==> src/rtl/risc16_seq_alu.sv <==
// Registered, handshaked RiSC-16 ALU with iterative shift-add MUL.
// Define RISC16_ALU_MULH_EN to expose the MUL high word on result_hi.
module risc16_seq_alu #(
    parameter int WORD_LENGTH = 16,
    parameter int FUNCT_LEN   = 3,
    parameter int CNT_LEN     = 5
) (
    input  logic                   clk,
    input  logic                   rst,
    input  logic                   in_valid,
    output logic                   in_ready,
    input  logic [WORD_LENGTH-1:0] src1,
    input  logic [WORD_LENGTH-1:0] src2,
    input  logic [FUNCT_LEN-1:0]   funct,
    output logic                   out_valid,
    input  logic                   out_ready,
    output logic [WORD_LENGTH-1:0] result,
    output logic [WORD_LENGTH-1:0] result_hi,
    output logic                   state,
    output logic                   busy
);

    localparam int W = WORD_LENGTH;
    localparam logic [FUNCT_LEN-1:0] F_ADD  = FUNCT_LEN'(0);
    localparam logic [FUNCT_LEN-1:0] F_NAND = FUNCT_LEN'(1);
    localparam logic [FUNCT_LEN-1:0] F_PAS1 = FUNCT_LEN'(2);
    localparam logic [FUNCT_LEN-1:0] F_PAS2 = FUNCT_LEN'(3);
    localparam logic [FUNCT_LEN-1:0] F_EQ   = FUNCT_LEN'(4);
    localparam logic [FUNCT_LEN-1:0] F_MUL  = FUNCT_LEN'(5);
    localparam logic [FUNCT_LEN-1:0] F_SHL1 = FUNCT_LEN'(6);
`ifdef RISC16_ALU_MULH_EN
    localparam int ACC_W = 2 * W;
`else
    localparam int ACC_W = W + 1;
`endif

    typedef enum logic [1:0] {IDLE, BUSY, DONE} fsm_t;
    fsm_t fsm_q, fsm_d;

    logic [W-1:0]       mcand_q, mplier_q, mplier_step, prod_lo, result_q;
    logic [ACC_W-1:0]   acc_q, acc_step;
    logic [CNT_LEN-1:0] cnt_q;
    logic [W-1:0]       op_res;
    logic               op_flag, flag_q, last;
    logic [W:0]         psum;

    assign last   = (cnt_q == CNT_LEN'(W - 1));
    assign result = result_q;
    assign state  = flag_q;

    always_comb begin
        op_res  = '0;
        op_flag = 1'b0;
        case (funct)
            F_ADD:   {op_flag, op_res} = {1'b0, src1} + {1'b0, src2};
            F_NAND:  op_res = ~(src1 & src2);
            F_PAS1:  op_res = src1;
            F_PAS2:  op_res = src2;
            F_EQ:    op_flag = (src1 == src2);
            F_SHL1: begin
                op_res  = {src1[W-2:0], 1'b0};
                op_flag = src1[W-1];
            end
            default: ;
        endcase
    end

`ifdef RISC16_ALU_MULH_EN
    logic [W-1:0] hi_q, prod_hi;
    assign result_hi = hi_q;

    always_comb begin
        psum        = {1'b0, acc_q[ACC_W-1:W]} + (mplier_q[0] ? {1'b0, mcand_q} : '0);
        acc_step    = {psum, acc_q[W-1:1]};
        mplier_step = mplier_q >> 1;
        prod_lo     = acc_step[W-1:0];
        prod_hi     = acc_step[ACC_W-1:W];
    end
`else
    assign result_hi = '0;

    // Narrow accumulator holds only the running high part; product low bits
    // shift into the vacated top of the multiplier register.
    always_comb begin
        psum        = acc_q + (mplier_q[0] ? {1'b0, mcand_q} : '0);
        acc_step    = {1'b0, psum[W:1]};
        mplier_step = {psum[0], mplier_q[W-1:1]};
        prod_lo     = mplier_step;
    end
`endif

    always_ff @(posedge clk) begin
        if (rst) fsm_q <= IDLE;
        else     fsm_q <= fsm_d;
    end

    always_comb begin
        fsm_d     = fsm_q;
        in_ready  = 1'b0;
        out_valid = 1'b0;
        busy      = 1'b0;
        case (fsm_q)
            IDLE: begin
                in_ready = 1'b1;
                if (in_valid) fsm_d = (funct == F_MUL) ? BUSY : DONE;
            end
            BUSY: begin
                busy = 1'b1;
                if (last) fsm_d = DONE;
            end
            DONE: begin
                out_valid = 1'b1;
                if (out_ready) fsm_d = IDLE;
            end
            default: fsm_d = IDLE;
        endcase
    end

    always_ff @(posedge clk) begin
        if (rst) begin
            mcand_q  <= '0;
            mplier_q <= '0;
            acc_q    <= '0;
            cnt_q    <= '0;
            result_q <= '0;
            flag_q   <= 1'b0;
`ifdef RISC16_ALU_MULH_EN
            hi_q     <= '0;
`endif
        end else begin
            case (fsm_q)
                IDLE: if (in_valid) begin
`ifdef RISC16_ALU_MULH_EN
                    hi_q <= '0;
`endif
                    if (funct == F_MUL) begin
                        mcand_q  <= src1;
                        mplier_q <= src2;
                        acc_q    <= '0;
                        cnt_q    <= '0;
                        flag_q   <= 1'b0;
                    end else begin
                        result_q <= op_res;
                        flag_q   <= op_flag;
                    end
                end
                BUSY: begin
                    acc_q    <= acc_step;
                    mplier_q <= mplier_step;
                    cnt_q    <= cnt_q + 1'b1;
                    if (last) begin
                        result_q <= prod_lo;
`ifdef RISC16_ALU_MULH_EN
                        hi_q     <= prod_hi;
`endif
                    end
                end
                default: ;
            endcase
        end
    end

endmodule

==> config.mk <==
export PLATFORM = asap7
export DESIGN_NAME = risc16_seq_alu
export DESIGN_NICKNAME = d
export VERILOG_FILES = /design/src/rtl/risc16_seq_alu.sv
export SDC_FILE = /design/constraint.sdc
export NUM_CORES = 1
export LEC_CHECK = 0
export BUFFER_PORTS_ARGS = -buffer_cell BUFx2_ASAP7_75t_R
export CAP_MARGIN = 20
export CELL_PAD_IN_SITES_DETAIL_PLACEMENT = 1
export CELL_PAD_IN_SITES_GLOBAL_PLACEMENT = 2
export CORE_AREA = 0.5 0.5 16.5 16.7
export CORNER = TC
export CTS_BUF_LIST = BUFx2_ASAP7_75t_R BUFx4_ASAP7_75t_R BUFx8_ASAP7_75t_R
export CTS_CLUSTER_DIAMETER = 5
export DETAILED_ROUTE_END_ITERATION = 8
export DIE_AREA = 0 0 17 17.2
export MAX_ROUTING_LAYER = M5
export PLACE_DENSITY_LB_ADDON = 0.1
export SLEW_MARGIN = 20
export SYNTH_ARGS = -nofsm -noshare
export SYNTH_HDL_FRONTEND = slang
export SYNTH_SLANG_ARGS = --single-unit
==> constraint.sdc <==
# times in ps, capacitances in fF
create_clock -name clk -period 631 [get_ports clk]
set_input_delay 31.55 -clock clk [delete_from_list [all_inputs] [get_ports clk]]
set_output_delay 31.55 -clock clk [all_outputs]
set_load 5 [all_outputs]
==> flow_summary.toml, run 1 <==
[timing]
finalClockSkew_ps = 4.15
finalCriticalPeriod_ps = 444
fmax_mhz = 2250
tns_ps = 0
setup_slack_ps = 187
setup_violations = 0
drv_slew = 0
relSlewSlack_pct = 51.6
rsz0062_at_grt = "no"
hold_viol_final = 0
worst_hold_slack_ps = 9.30
finalCritPeriodShare_pct = 70.3
tightest_slew_ps = 155

[die]
num_rows = 59
ios = 75
core_area_sq_um = 254
dieArea_sq_um = 292
die_w_microns = 17
die_h_microns = 17.2
initial_core_util_pct = 34.6

[route]
drt_wl_total_microns = 2320
via_count = 6812
drc = 0
final_antenna_net_count = 0
via_per_inst = 7.88
drtIter0Drc = 147
routedWlPerCell_microns = 2.68
dr.pass1.iters = 4

[place]
dp_hpwl_microns = 1690
placed_cells = 849
post-place-ws_ps = 187
place_congestion = 0.580
port_buffers = 58

[outcome]
status = "finished, final reports clean"

[synthesis]
yosys-top-cells-count = "DFFHQNx1, INVx1, BUFx2, OA211x2, AO21x1"
synthCells = 720
async_flop_share_pct = 0
dominantRegCellSynth = "DFFHQNx1"
synth_top_area_cell = "DFFHQNx1"
yosysSeqAreaShare_pct = 23.9
synth_most_common_cell = "DFFHQNx1"
synthDistinctLibCells = 42
netlist_top_cells_area = "DFFHQNx1, OA211x2, AO21x1"
syn_area_sq_um = 87.7
ys_ff_latch = 72
post-synth-top-area-fraction_pct = 23.9
ys_warn_count = 1
synth.avg_cell_area_sq_um = 0.122

[grt]
grt_overflow = 0
grt.total_usage_pct = 12.6
grt_max_degree = 48
grt_pass1_wl_microns = 3590
first_global_vias = 6606

[setup_path]
crit_slowest_cell = "BUFx3"
crit_path_cell_trace = "BUFx3 > NOR2x1 > FAx1 > OA21x2 > OA222x2 > OR3x1 > NAND3x1 > AOI221x1 > AO221x1 > OA21x2 > OAI21x1"
cp.required_ps = 681
crit_top_cell = "OA21x2"
start_kind = "flip-flop"
path_class = "reg2reg"
regToRegStartpoint = "mplier_q[0]"
r2r_slack_ps = 187
rr_endpoint = "acc_q[15]"
cpPeakStageDelay_ps = 56
end_kind = "flip-flop"
reg2reg_depth = 11
critPathLaunch = "mplier_q[0]"
crit_path_max_fanout = 39
cp.arrival_ps = 494

[clock_network]
clock-sinks = 72
hold_buffers = 0
numCtsBuffers = 9
postCtsSetupRepairBufs = 0
cts.path.max_buffers = 2
cts_root_buf = "BUFx4"
cts_tree = "done"
cts_resized = 0
h-tree-depth = 3
clk_latency_ps = 65
path_clk_slew_ps = 25

[pwr]
ir_worst_vdd_mv = 0.995
p_per_area_nw_per_um2 = 3720
p_leak_nw = 78.9

[layout]
finalNonFillerCells = 865
fillCellCount = 1539
post-route-util_pct = 36.5
diodes = 0
drive_gt1_share_pct = 41.4
final_nets = 783
syn2layout_area_growth_pct = 5.75

[min_path]
hold_depth = 2
min_to = "mcand_q[14]"
hp-start = "src1[14]"
hold_path_class = "in2reg"

[job]
cap_viol_max_count = 0
-- routing by layer --
| metal | vias up | wire (microns) | GRT usage, % |
|---|---|---|---|
| M4 | 51 | 91 | 1.37 |
| M7 | - | 0 | - |
| M2 | 3890 | 1060 | 24.4 |
| M5 | 0 | 40 | 1.91 |
| M6 | 0 | 0 | - |
| M3 | 250 | 1120 | 19.3 |
| M1 | 2621 | - | - |
-- critical path: cells and delay by family (launching register included) --
kind            cells  cell delay, ps
compound gates      6             183
flops               1              56
buf+inv             1              56
fa+ha+maj           1              37
simple gates        3              93
-- cell families (layout without fill, tap and decap cells) --
| kind of cell | Yosys count | after routing | synth area share (%) |
|---|---|---|---|
| flops | 72 | 72 | 23.9 |
| compound gates | 251 | 251 | 35.0 |
| buf+inv | 134 | 146 | 9.34 |
| xor+xnor | 49 | 49 | 8.98 |
| other cells | 1 | 16 | 0.0499 |
| fa+ha+maj | 10 | 10 | 1.66 |
| simple gates | 203 | 203 | 21.0 |
-- sequential cells by signal, summed over array words and instances (netlist names) --
register	flops
acc_q	16
cnt_q	5
fsm_q	2
mcand_q	16
mplier_q	16
result	16
state	1
-- how the worst max path moves through the flow --
| stage | end | slack, ps |
|---|---|---|
| final | acc_q[15] | 187 |
| after global routing | acc_q[15] | 169 |
| after CTS | acc_q[15] | 185 |
| after detailed placement | acc_q[15] | 187 |
| after global placement | acc_q[15] | 194 |
| after floorplan | acc_q[15] | 158 |
-- final cells by class --
type / count / area (sq um) / share of cell area, %
Clock buffer: 10 / 1.09 / 1.18
Clock inverter: 6 / 0.408 / 0.440
Inverter: 66 / 2.89 / 3.11
Multi-Input combinational cell: 513 / 58.5 / 63.0
Sequential cell: 72 / 21.0 / 22.6
Tap cell: 118 / 3.44 / 3.71
Tie cell: 16 / 0.700 / 0.755
Timing Repair Buffer: 64 / 4.75 / 5.13
-- layout by cell type, fill, tap and decap left out, types with 7 or more instances in the layout --
cell type and n:
INVx1 66, OAI21x1 28, XOR2x2 28, XNOR2x2 20, AO21x1 55, AND3x1 28
NAND2x1 32, OR3x1 22, AO222x2 7, NOR2x1 35, MAJx2 8, OAI22x1 12
TIELOx1 16, BUFx4 9, AO221x1 14, OA211x2 63, BUFx2 58, DFFHQNx1 72
AOI21x1 9, AO22x1 8, OR2x2 31, OA21x2 16, OR4x1 7, OA222x2 16
AND2x2 32
-- per-stage QoR --
stage / instance area (sq um) / power, mW
after global placement: 91.2 / 0.265
after global routing: 92.7 / 0.358
final: 92.7 / 0.345
after floorplan: 88.3 / 0.244
after CTS: 92.7 / 0.348
after detailed placement: 91.2 / 0.265
-- power breakdown --
part,internal (mW),switching (mW)
Clock,0.0343,0.0522
Sequential,0.144,0.00511
Combinational,0.0486,0.0614
Total,0.227,0.119
(Power assumes the default switching activity.)
==> run 2, diff against run 1 <==
clock period = 390 ps   (was 631 ps; I/O delays follow)
==> run 2 against run 1 <==
Final cell count rose by 4.6%. Maximum frequency rose by 16%. Clock power rose by 72%. Via count rose by 1.6%. Flip-flop and latch count did not move. Critical endpoint unchanged. Highest routed layer unchanged.
==> flow_summary.toml, run 2 (synthesis gave the netlist of run 1 again) <==
[clock_network]
cts_tree = "done"
numCtsBuffers = 9
h-tree-depth = 3
cts_root_buf = "BUFx4"
clk_latency_ps = 65
clock-sinks = 72
path_clk_slew_ps = 29
cts.path.max_buffers = 2

[layout]
fillCellCount = 1543
multi_input_area_sq_um = 58.5
final_cell_mix = "BUFx2, DFFHQNx1, INVx1"
post-route-util_pct = 38.2
drive_gt1_share_pct = 44.7
diodes = 0
final_common_cell = "BUFx2"
seq_area_sq_um = 21.0
syn2layout_area_growth_pct = 10.5
final_nets = 823

[pwr]
p_seq_share_pct = 41.9
p_leak_nw = 85.4
intPower_uw = 369
switching_share_pct = 35.5
p_per_area_nw_per_um2 = 5910
combPwrFrac_pct = 32.2
ir_worst_vdd_mv = 1.96
netSwitchingPower_uw = 204
clkPwrFrac_pct = 25.9

[route]
drt_wl_total_microns = 2290
drc = 0
via_count = 6918
via_per_inst = 7.64
route.m3.wl_microns = 1130
routedWlPerCell_microns = 2.53
drtIter0Drc = 195
wl_m4_microns = 100
drt-m2-wl_microns = 1020
final_antenna_net_count = 0
dr.pass1.iters = 4

[die]
die_w_microns = 17
num_rows = 59
ios = 75
core_area_sq_um = 254
die_h_microns = 17.2
initial_core_util_pct = 34.6
dieArea_sq_um = 292

[timing]
rsz0062_at_grt = "yes"
relSlewSlack_pct = 62.8
tightest_slew_ps = 119
finalCritPeriodShare_pct = 98.2
finalClockSkew_ps = 4.40
worst_hold_slack_ps = 3.15
drv_slew = 0
setup_slack_ps = 7.05
hold_viol_final = 0
setup_violations = 0
fmax_mhz = 2610
finalCriticalPeriod_ps = 383

[setup_path]
critPathLaunch = "mplier_q[0]"
crit_path_max_fanout = 12
r2r_slack_ps = 7
crit_slowest_cell = "DFFHQNx1"
cp.arrival_ps = 433
cpPeakStageDelay_ps = 61
crit_top_cell = "OA21x2"
path_class = "reg2reg"
regToRegStartpoint = "mplier_q[0]"
crit_path_cell_trace = "BUFx6f > NOR2x2 > FAx1 > OA21x2 > OA222x2 > OR3x1 > NAND3x1 > AOI221x1 > AO221x1 > OA21x2 > OAI21x1"
cp.required_ps = 440
start_kind = "flip-flop"
end_kind = "flip-flop"

[job]
cap_viol_max_count = 0

[grt]
grt_max_degree = 47
grt_overflow = 0
first_global_vias = 6762
grt_pass1_wl_microns = 3580
grt.total_usage_pct = 12.5

[outcome]
status = "finished, final reports clean"

[min_path]
hold_path_class = "in2reg"
hp-start = "rst"

[place]
port_buffers = 58
dp_hpwl_microns = 1760
post-place-ws_ps = 6.78
place_congestion = 0.579
run 2: cell types whose count changed in the layout (fill, tap and decap cells not counted), sizes merged:
cell and delta:
BUF +40, CKINVDC +2, INV -2
run 2: cell type report:
cell class | instances | share of cell area, %
multi-input combinational | 513 | 60.4
sequential | 72 | 21.7
timing repair buffer | 104 | 8.60
tap | 118 | 3.55
inverter | 66 | 3.01
clock inverter | 6 | 1.07
clock buffer | 10 | 1.02
tie | 16 | 0.722
run 2: worst paths after layout:
| kind | to | cells past startpoint |
|---|---|---|
| max reg2reg | acc_q[15] | 11 |
| max | acc_q[15] | 11 |
| min | result[2] | 2 |
| min reg2reg | result[6] | 1 |
run 2: layer usage:
layer | share of wire [%] | GRT usage, % | up-vias
M7 | 0 | - | -
M2 | 45 | 24.1 | 3897
M1 | - | - | 2702
M5 | 1.9 | 1.98 | 0
M6 | 0 | - | 0
M4 | 4.4 | 1.35 | 52
M3 | 49 | 19.4 | 267
run 2: worst max-delay path, delay by kind of cell, from the launching register on:
family	cells	cell delay (ps)
buf+inv	1	29
fa+ha+maj	1	32
compound gates	6	172
simple gates	3	71
flops	1	61
run 2: power groups by stage:
stage | clock network (mW) | registers (mW) | logic (mW)
2_1_floorplan | 0 | 0.248 | 0.148
3_3_place_gp | 0 | 0.250 | 0.183
3_5_place_dp | 0 | 0.250 | 0.183
4_1_cts | 0.151 | 0.240 | 0.186
5_1_grt | 0.158 | 0.241 | 0.194
6_report | 0.149 | 0.240 | 0.185
run 2: stage by stage:
stage               TNS [ps]  area, sq um  power [mW]  std cells
CTS                        0         96.7       0.576        903
floorplan               -211         88.7       0.396        735
finish                     0         96.9       0.573        905
detailed placement         0         93.6       0.432        873
global route           -17.0         96.9       0.592        905
global placement           0         93.6       0.432        873
run 2: what timing repair did:
| item | in CTS | in global routing |
|---|---|---|
| gates resized for setup | 0 | 2 |
| setup buffers | 0 | 2 |
| endpoints found under the hold margin | 14 | 0 |
| endpoints found under the setup margin | 0 | 5 |
| hold buffers | 14 | 0 |
==> run 3, diff against run 2 <==
BUFFER_PORTS_ARGS = not set   (was -buffer_cell BUFx2_ASAP7_75t_R)
DONT_BUFFER_PORTS = 1   (was not set)
==> run 3 against run 2 <==
The run now ends with negative setup slack unresolved. Routed wire length grew 4.5%. Combinational power shrank 9%. Final cell count shrank 0.55%. Via count is essentially flat. Global-route usage grew 0.34 points. Sequential share of layout area grew 0.20 points. Critical path depth shrank 1. Largest cell class unchanged.
==> flow_summary.toml, run 3 (synthesis gave the netlist of run 1 again) <==
[timing]
finalCriticalPeriod_ps = 390
rsz0062_at_grt = "yes"
finalClockSkew_ps = 5.16
fmax_mhz = 2560
drv_slew = 0
finalCritPeriodShare_pct = 100
setup_slack_ps = -0.243
relSlewSlack_pct = 47.0
tightest_slew_ps = 170
setup_violations = 1
hold_viol_final = 0
tns_ps = -0.243

[clock_network]
path_clk_slew_ps = 27
cts_tree = "done"
clock-sinks = 72
numCtsBuffers = 9
h-tree-depth = 3
postCtsSetupRepairBufs = 0
cts_root_buf = "BUFx4"
cts.path.max_buffers = 2
clk_latency_ps = 68
cts_resized = 0

[setup_path]
r2r_slack_ps = -0.2
crit_path_max_fanout = 23
regToRegStartpoint = "mplier_q[0]"
reg2reg_depth = 10
start_kind = "flip-flop"
path_class = "reg2reg"
cp.required_ps = 441
rr_endpoint = "acc_q[15]"
cp.arrival_ps = 441
end_kind = "flip-flop"

[layout]
drive_gt1_share_pct = 44.2
final_common_cell = "BUFx2"
syn2layout_area_growth_pct = 9.53
diodes = 0
seq_area_sq_um = 21.0
post-route-util_pct = 37.8
multi_input_area_sq_um = 58.5
fillCellCount = 1565
final_nets = 818
final_cell_mix = "BUFx2, DFFHQNx1, INVx1"
final_area_sq_um = 96.0

[place]
port_buffers = 0
postPlaceCellArea_sq_um = 88.4
place_congestion = 0.599
dp_hpwl_microns = 1720
post-place-ws_ps = 3.46

[die]
die_h_microns = 17.2
ios = 75
die_w_microns = 17
num_rows = 59
initial_core_util_pct = 34.6
dieArea_sq_um = 292
core_area_sq_um = 254

[job]
cap_viol_max_count = 0

[grt]
grt_overflow = 0
grt_max_degree = 42
first_global_vias = 6607
grt_pass1_wl_microns = 3630
grt.total_usage_pct = 12.9

[route]
drc = 0
routedWlPerCell_microns = 2.66
via_per_inst = 7.69
dr.pass1.iters = 4
drt_wl_total_microns = 2400
drtIter0Drc = 145
drt-m2-wl_microns = 1060
wl_m4_microns = 135
via_count = 6919
route.m3.wl_microns = 1150
final_antenna_net_count = 0

[outcome]
violations = "negative setup slack"
status = "finished, violations left"

[min_path]
hold_path_class = "in2reg"
hold_depth = 3
min_to = "mcand_q[4]"
hp-start = "src1[4]"

[pwr]
p_leak_nw = 83.7
ir_worst_vdd_mv = 1.83
p_per_area_nw_per_um2 = 5860
==> run 3: power breakdown <==
group | leakage (nW) | internal (mW) | switching (mW)
Combinational | 65.6 | 0.0795 | 0.0885
Sequential | 15.9 | 0.232 | 0.00742
Clock | 2.09 | 0.0598 | 0.0951
Total | 83.7 | 0.372 | 0.191
==> run 3: repair_timing <==
item / in CTS / in global routing
hold endpoints to repair: 51 / 4
hold buffers: 75 / 4
setup endpoints to repair: 0 / 4
==> run 3: metrics by stage <==
step	std cells	hold WS (ps)	total power, mW
3_5_place_dp	805	21.1	0.402
5_1_grt	900	0.0893	0.580
3_3_place_gp	805	20.4	0.401
6_report	900	4.00	0.563
2_1_floorplan	735	38.9	0.396
4_1_cts	896	0.245	0.566
==> run 3: critical path, cell delays in order, from the launching register on <==
cell	delay, ps
DFFHQNx1	60
BUFx6f	31
BUFx3	43
OR3x1	39
AO221x1	28
OA211x2	41
OAI22x1	17
AOI221x1	39
AO221x1	40
OA21x2	19
OAI21x1	11
==> run 3: how the worst max path moves through the flow <==
stage | endpoint | start | slack, ps
after floorplan | acc_q[15] | mplier_q[0] | -49
after global placement | acc_q[15] | mplier_q[0] | 8
after detailed placement | acc_q[15] | mplier_q[0] | 3
after CTS | acc_q[15] | mplier_q[0] | 1
after global routing | acc_q[15] | mplier_q[0] | -12
final | acc_q[15] | mplier_q[0] | -0.2
==> run 3: area by class of cell <==
type | count | area share [%]
clock buffers | 10 | 1.14
clock inverters | 6 | 0.865
inverters | 66 | 3.02
multi-input cells | 513 | 60.9
flip-flops and latches | 72 | 21.9
well taps | 118 | 3.58
tie cells | 16 | 0.729
repair buffers | 99 | 7.88
==> run 3: routing by layer <==
| metal | part of all wire (%) | up-vias | track usage (%) |
|---|---|---|---|
| M7 | 0 | - | - |
| M6 | 0 | 0 | - |
| M5 | 2.1 | 0 | 2.05 |
| M4 | 5.6 | 54 | 1.99 |
| M3 | 48 | 280 | 19.3 |
| M2 | 44 | 3893 | 24.9 |
| M1 | - | 2692 | - |
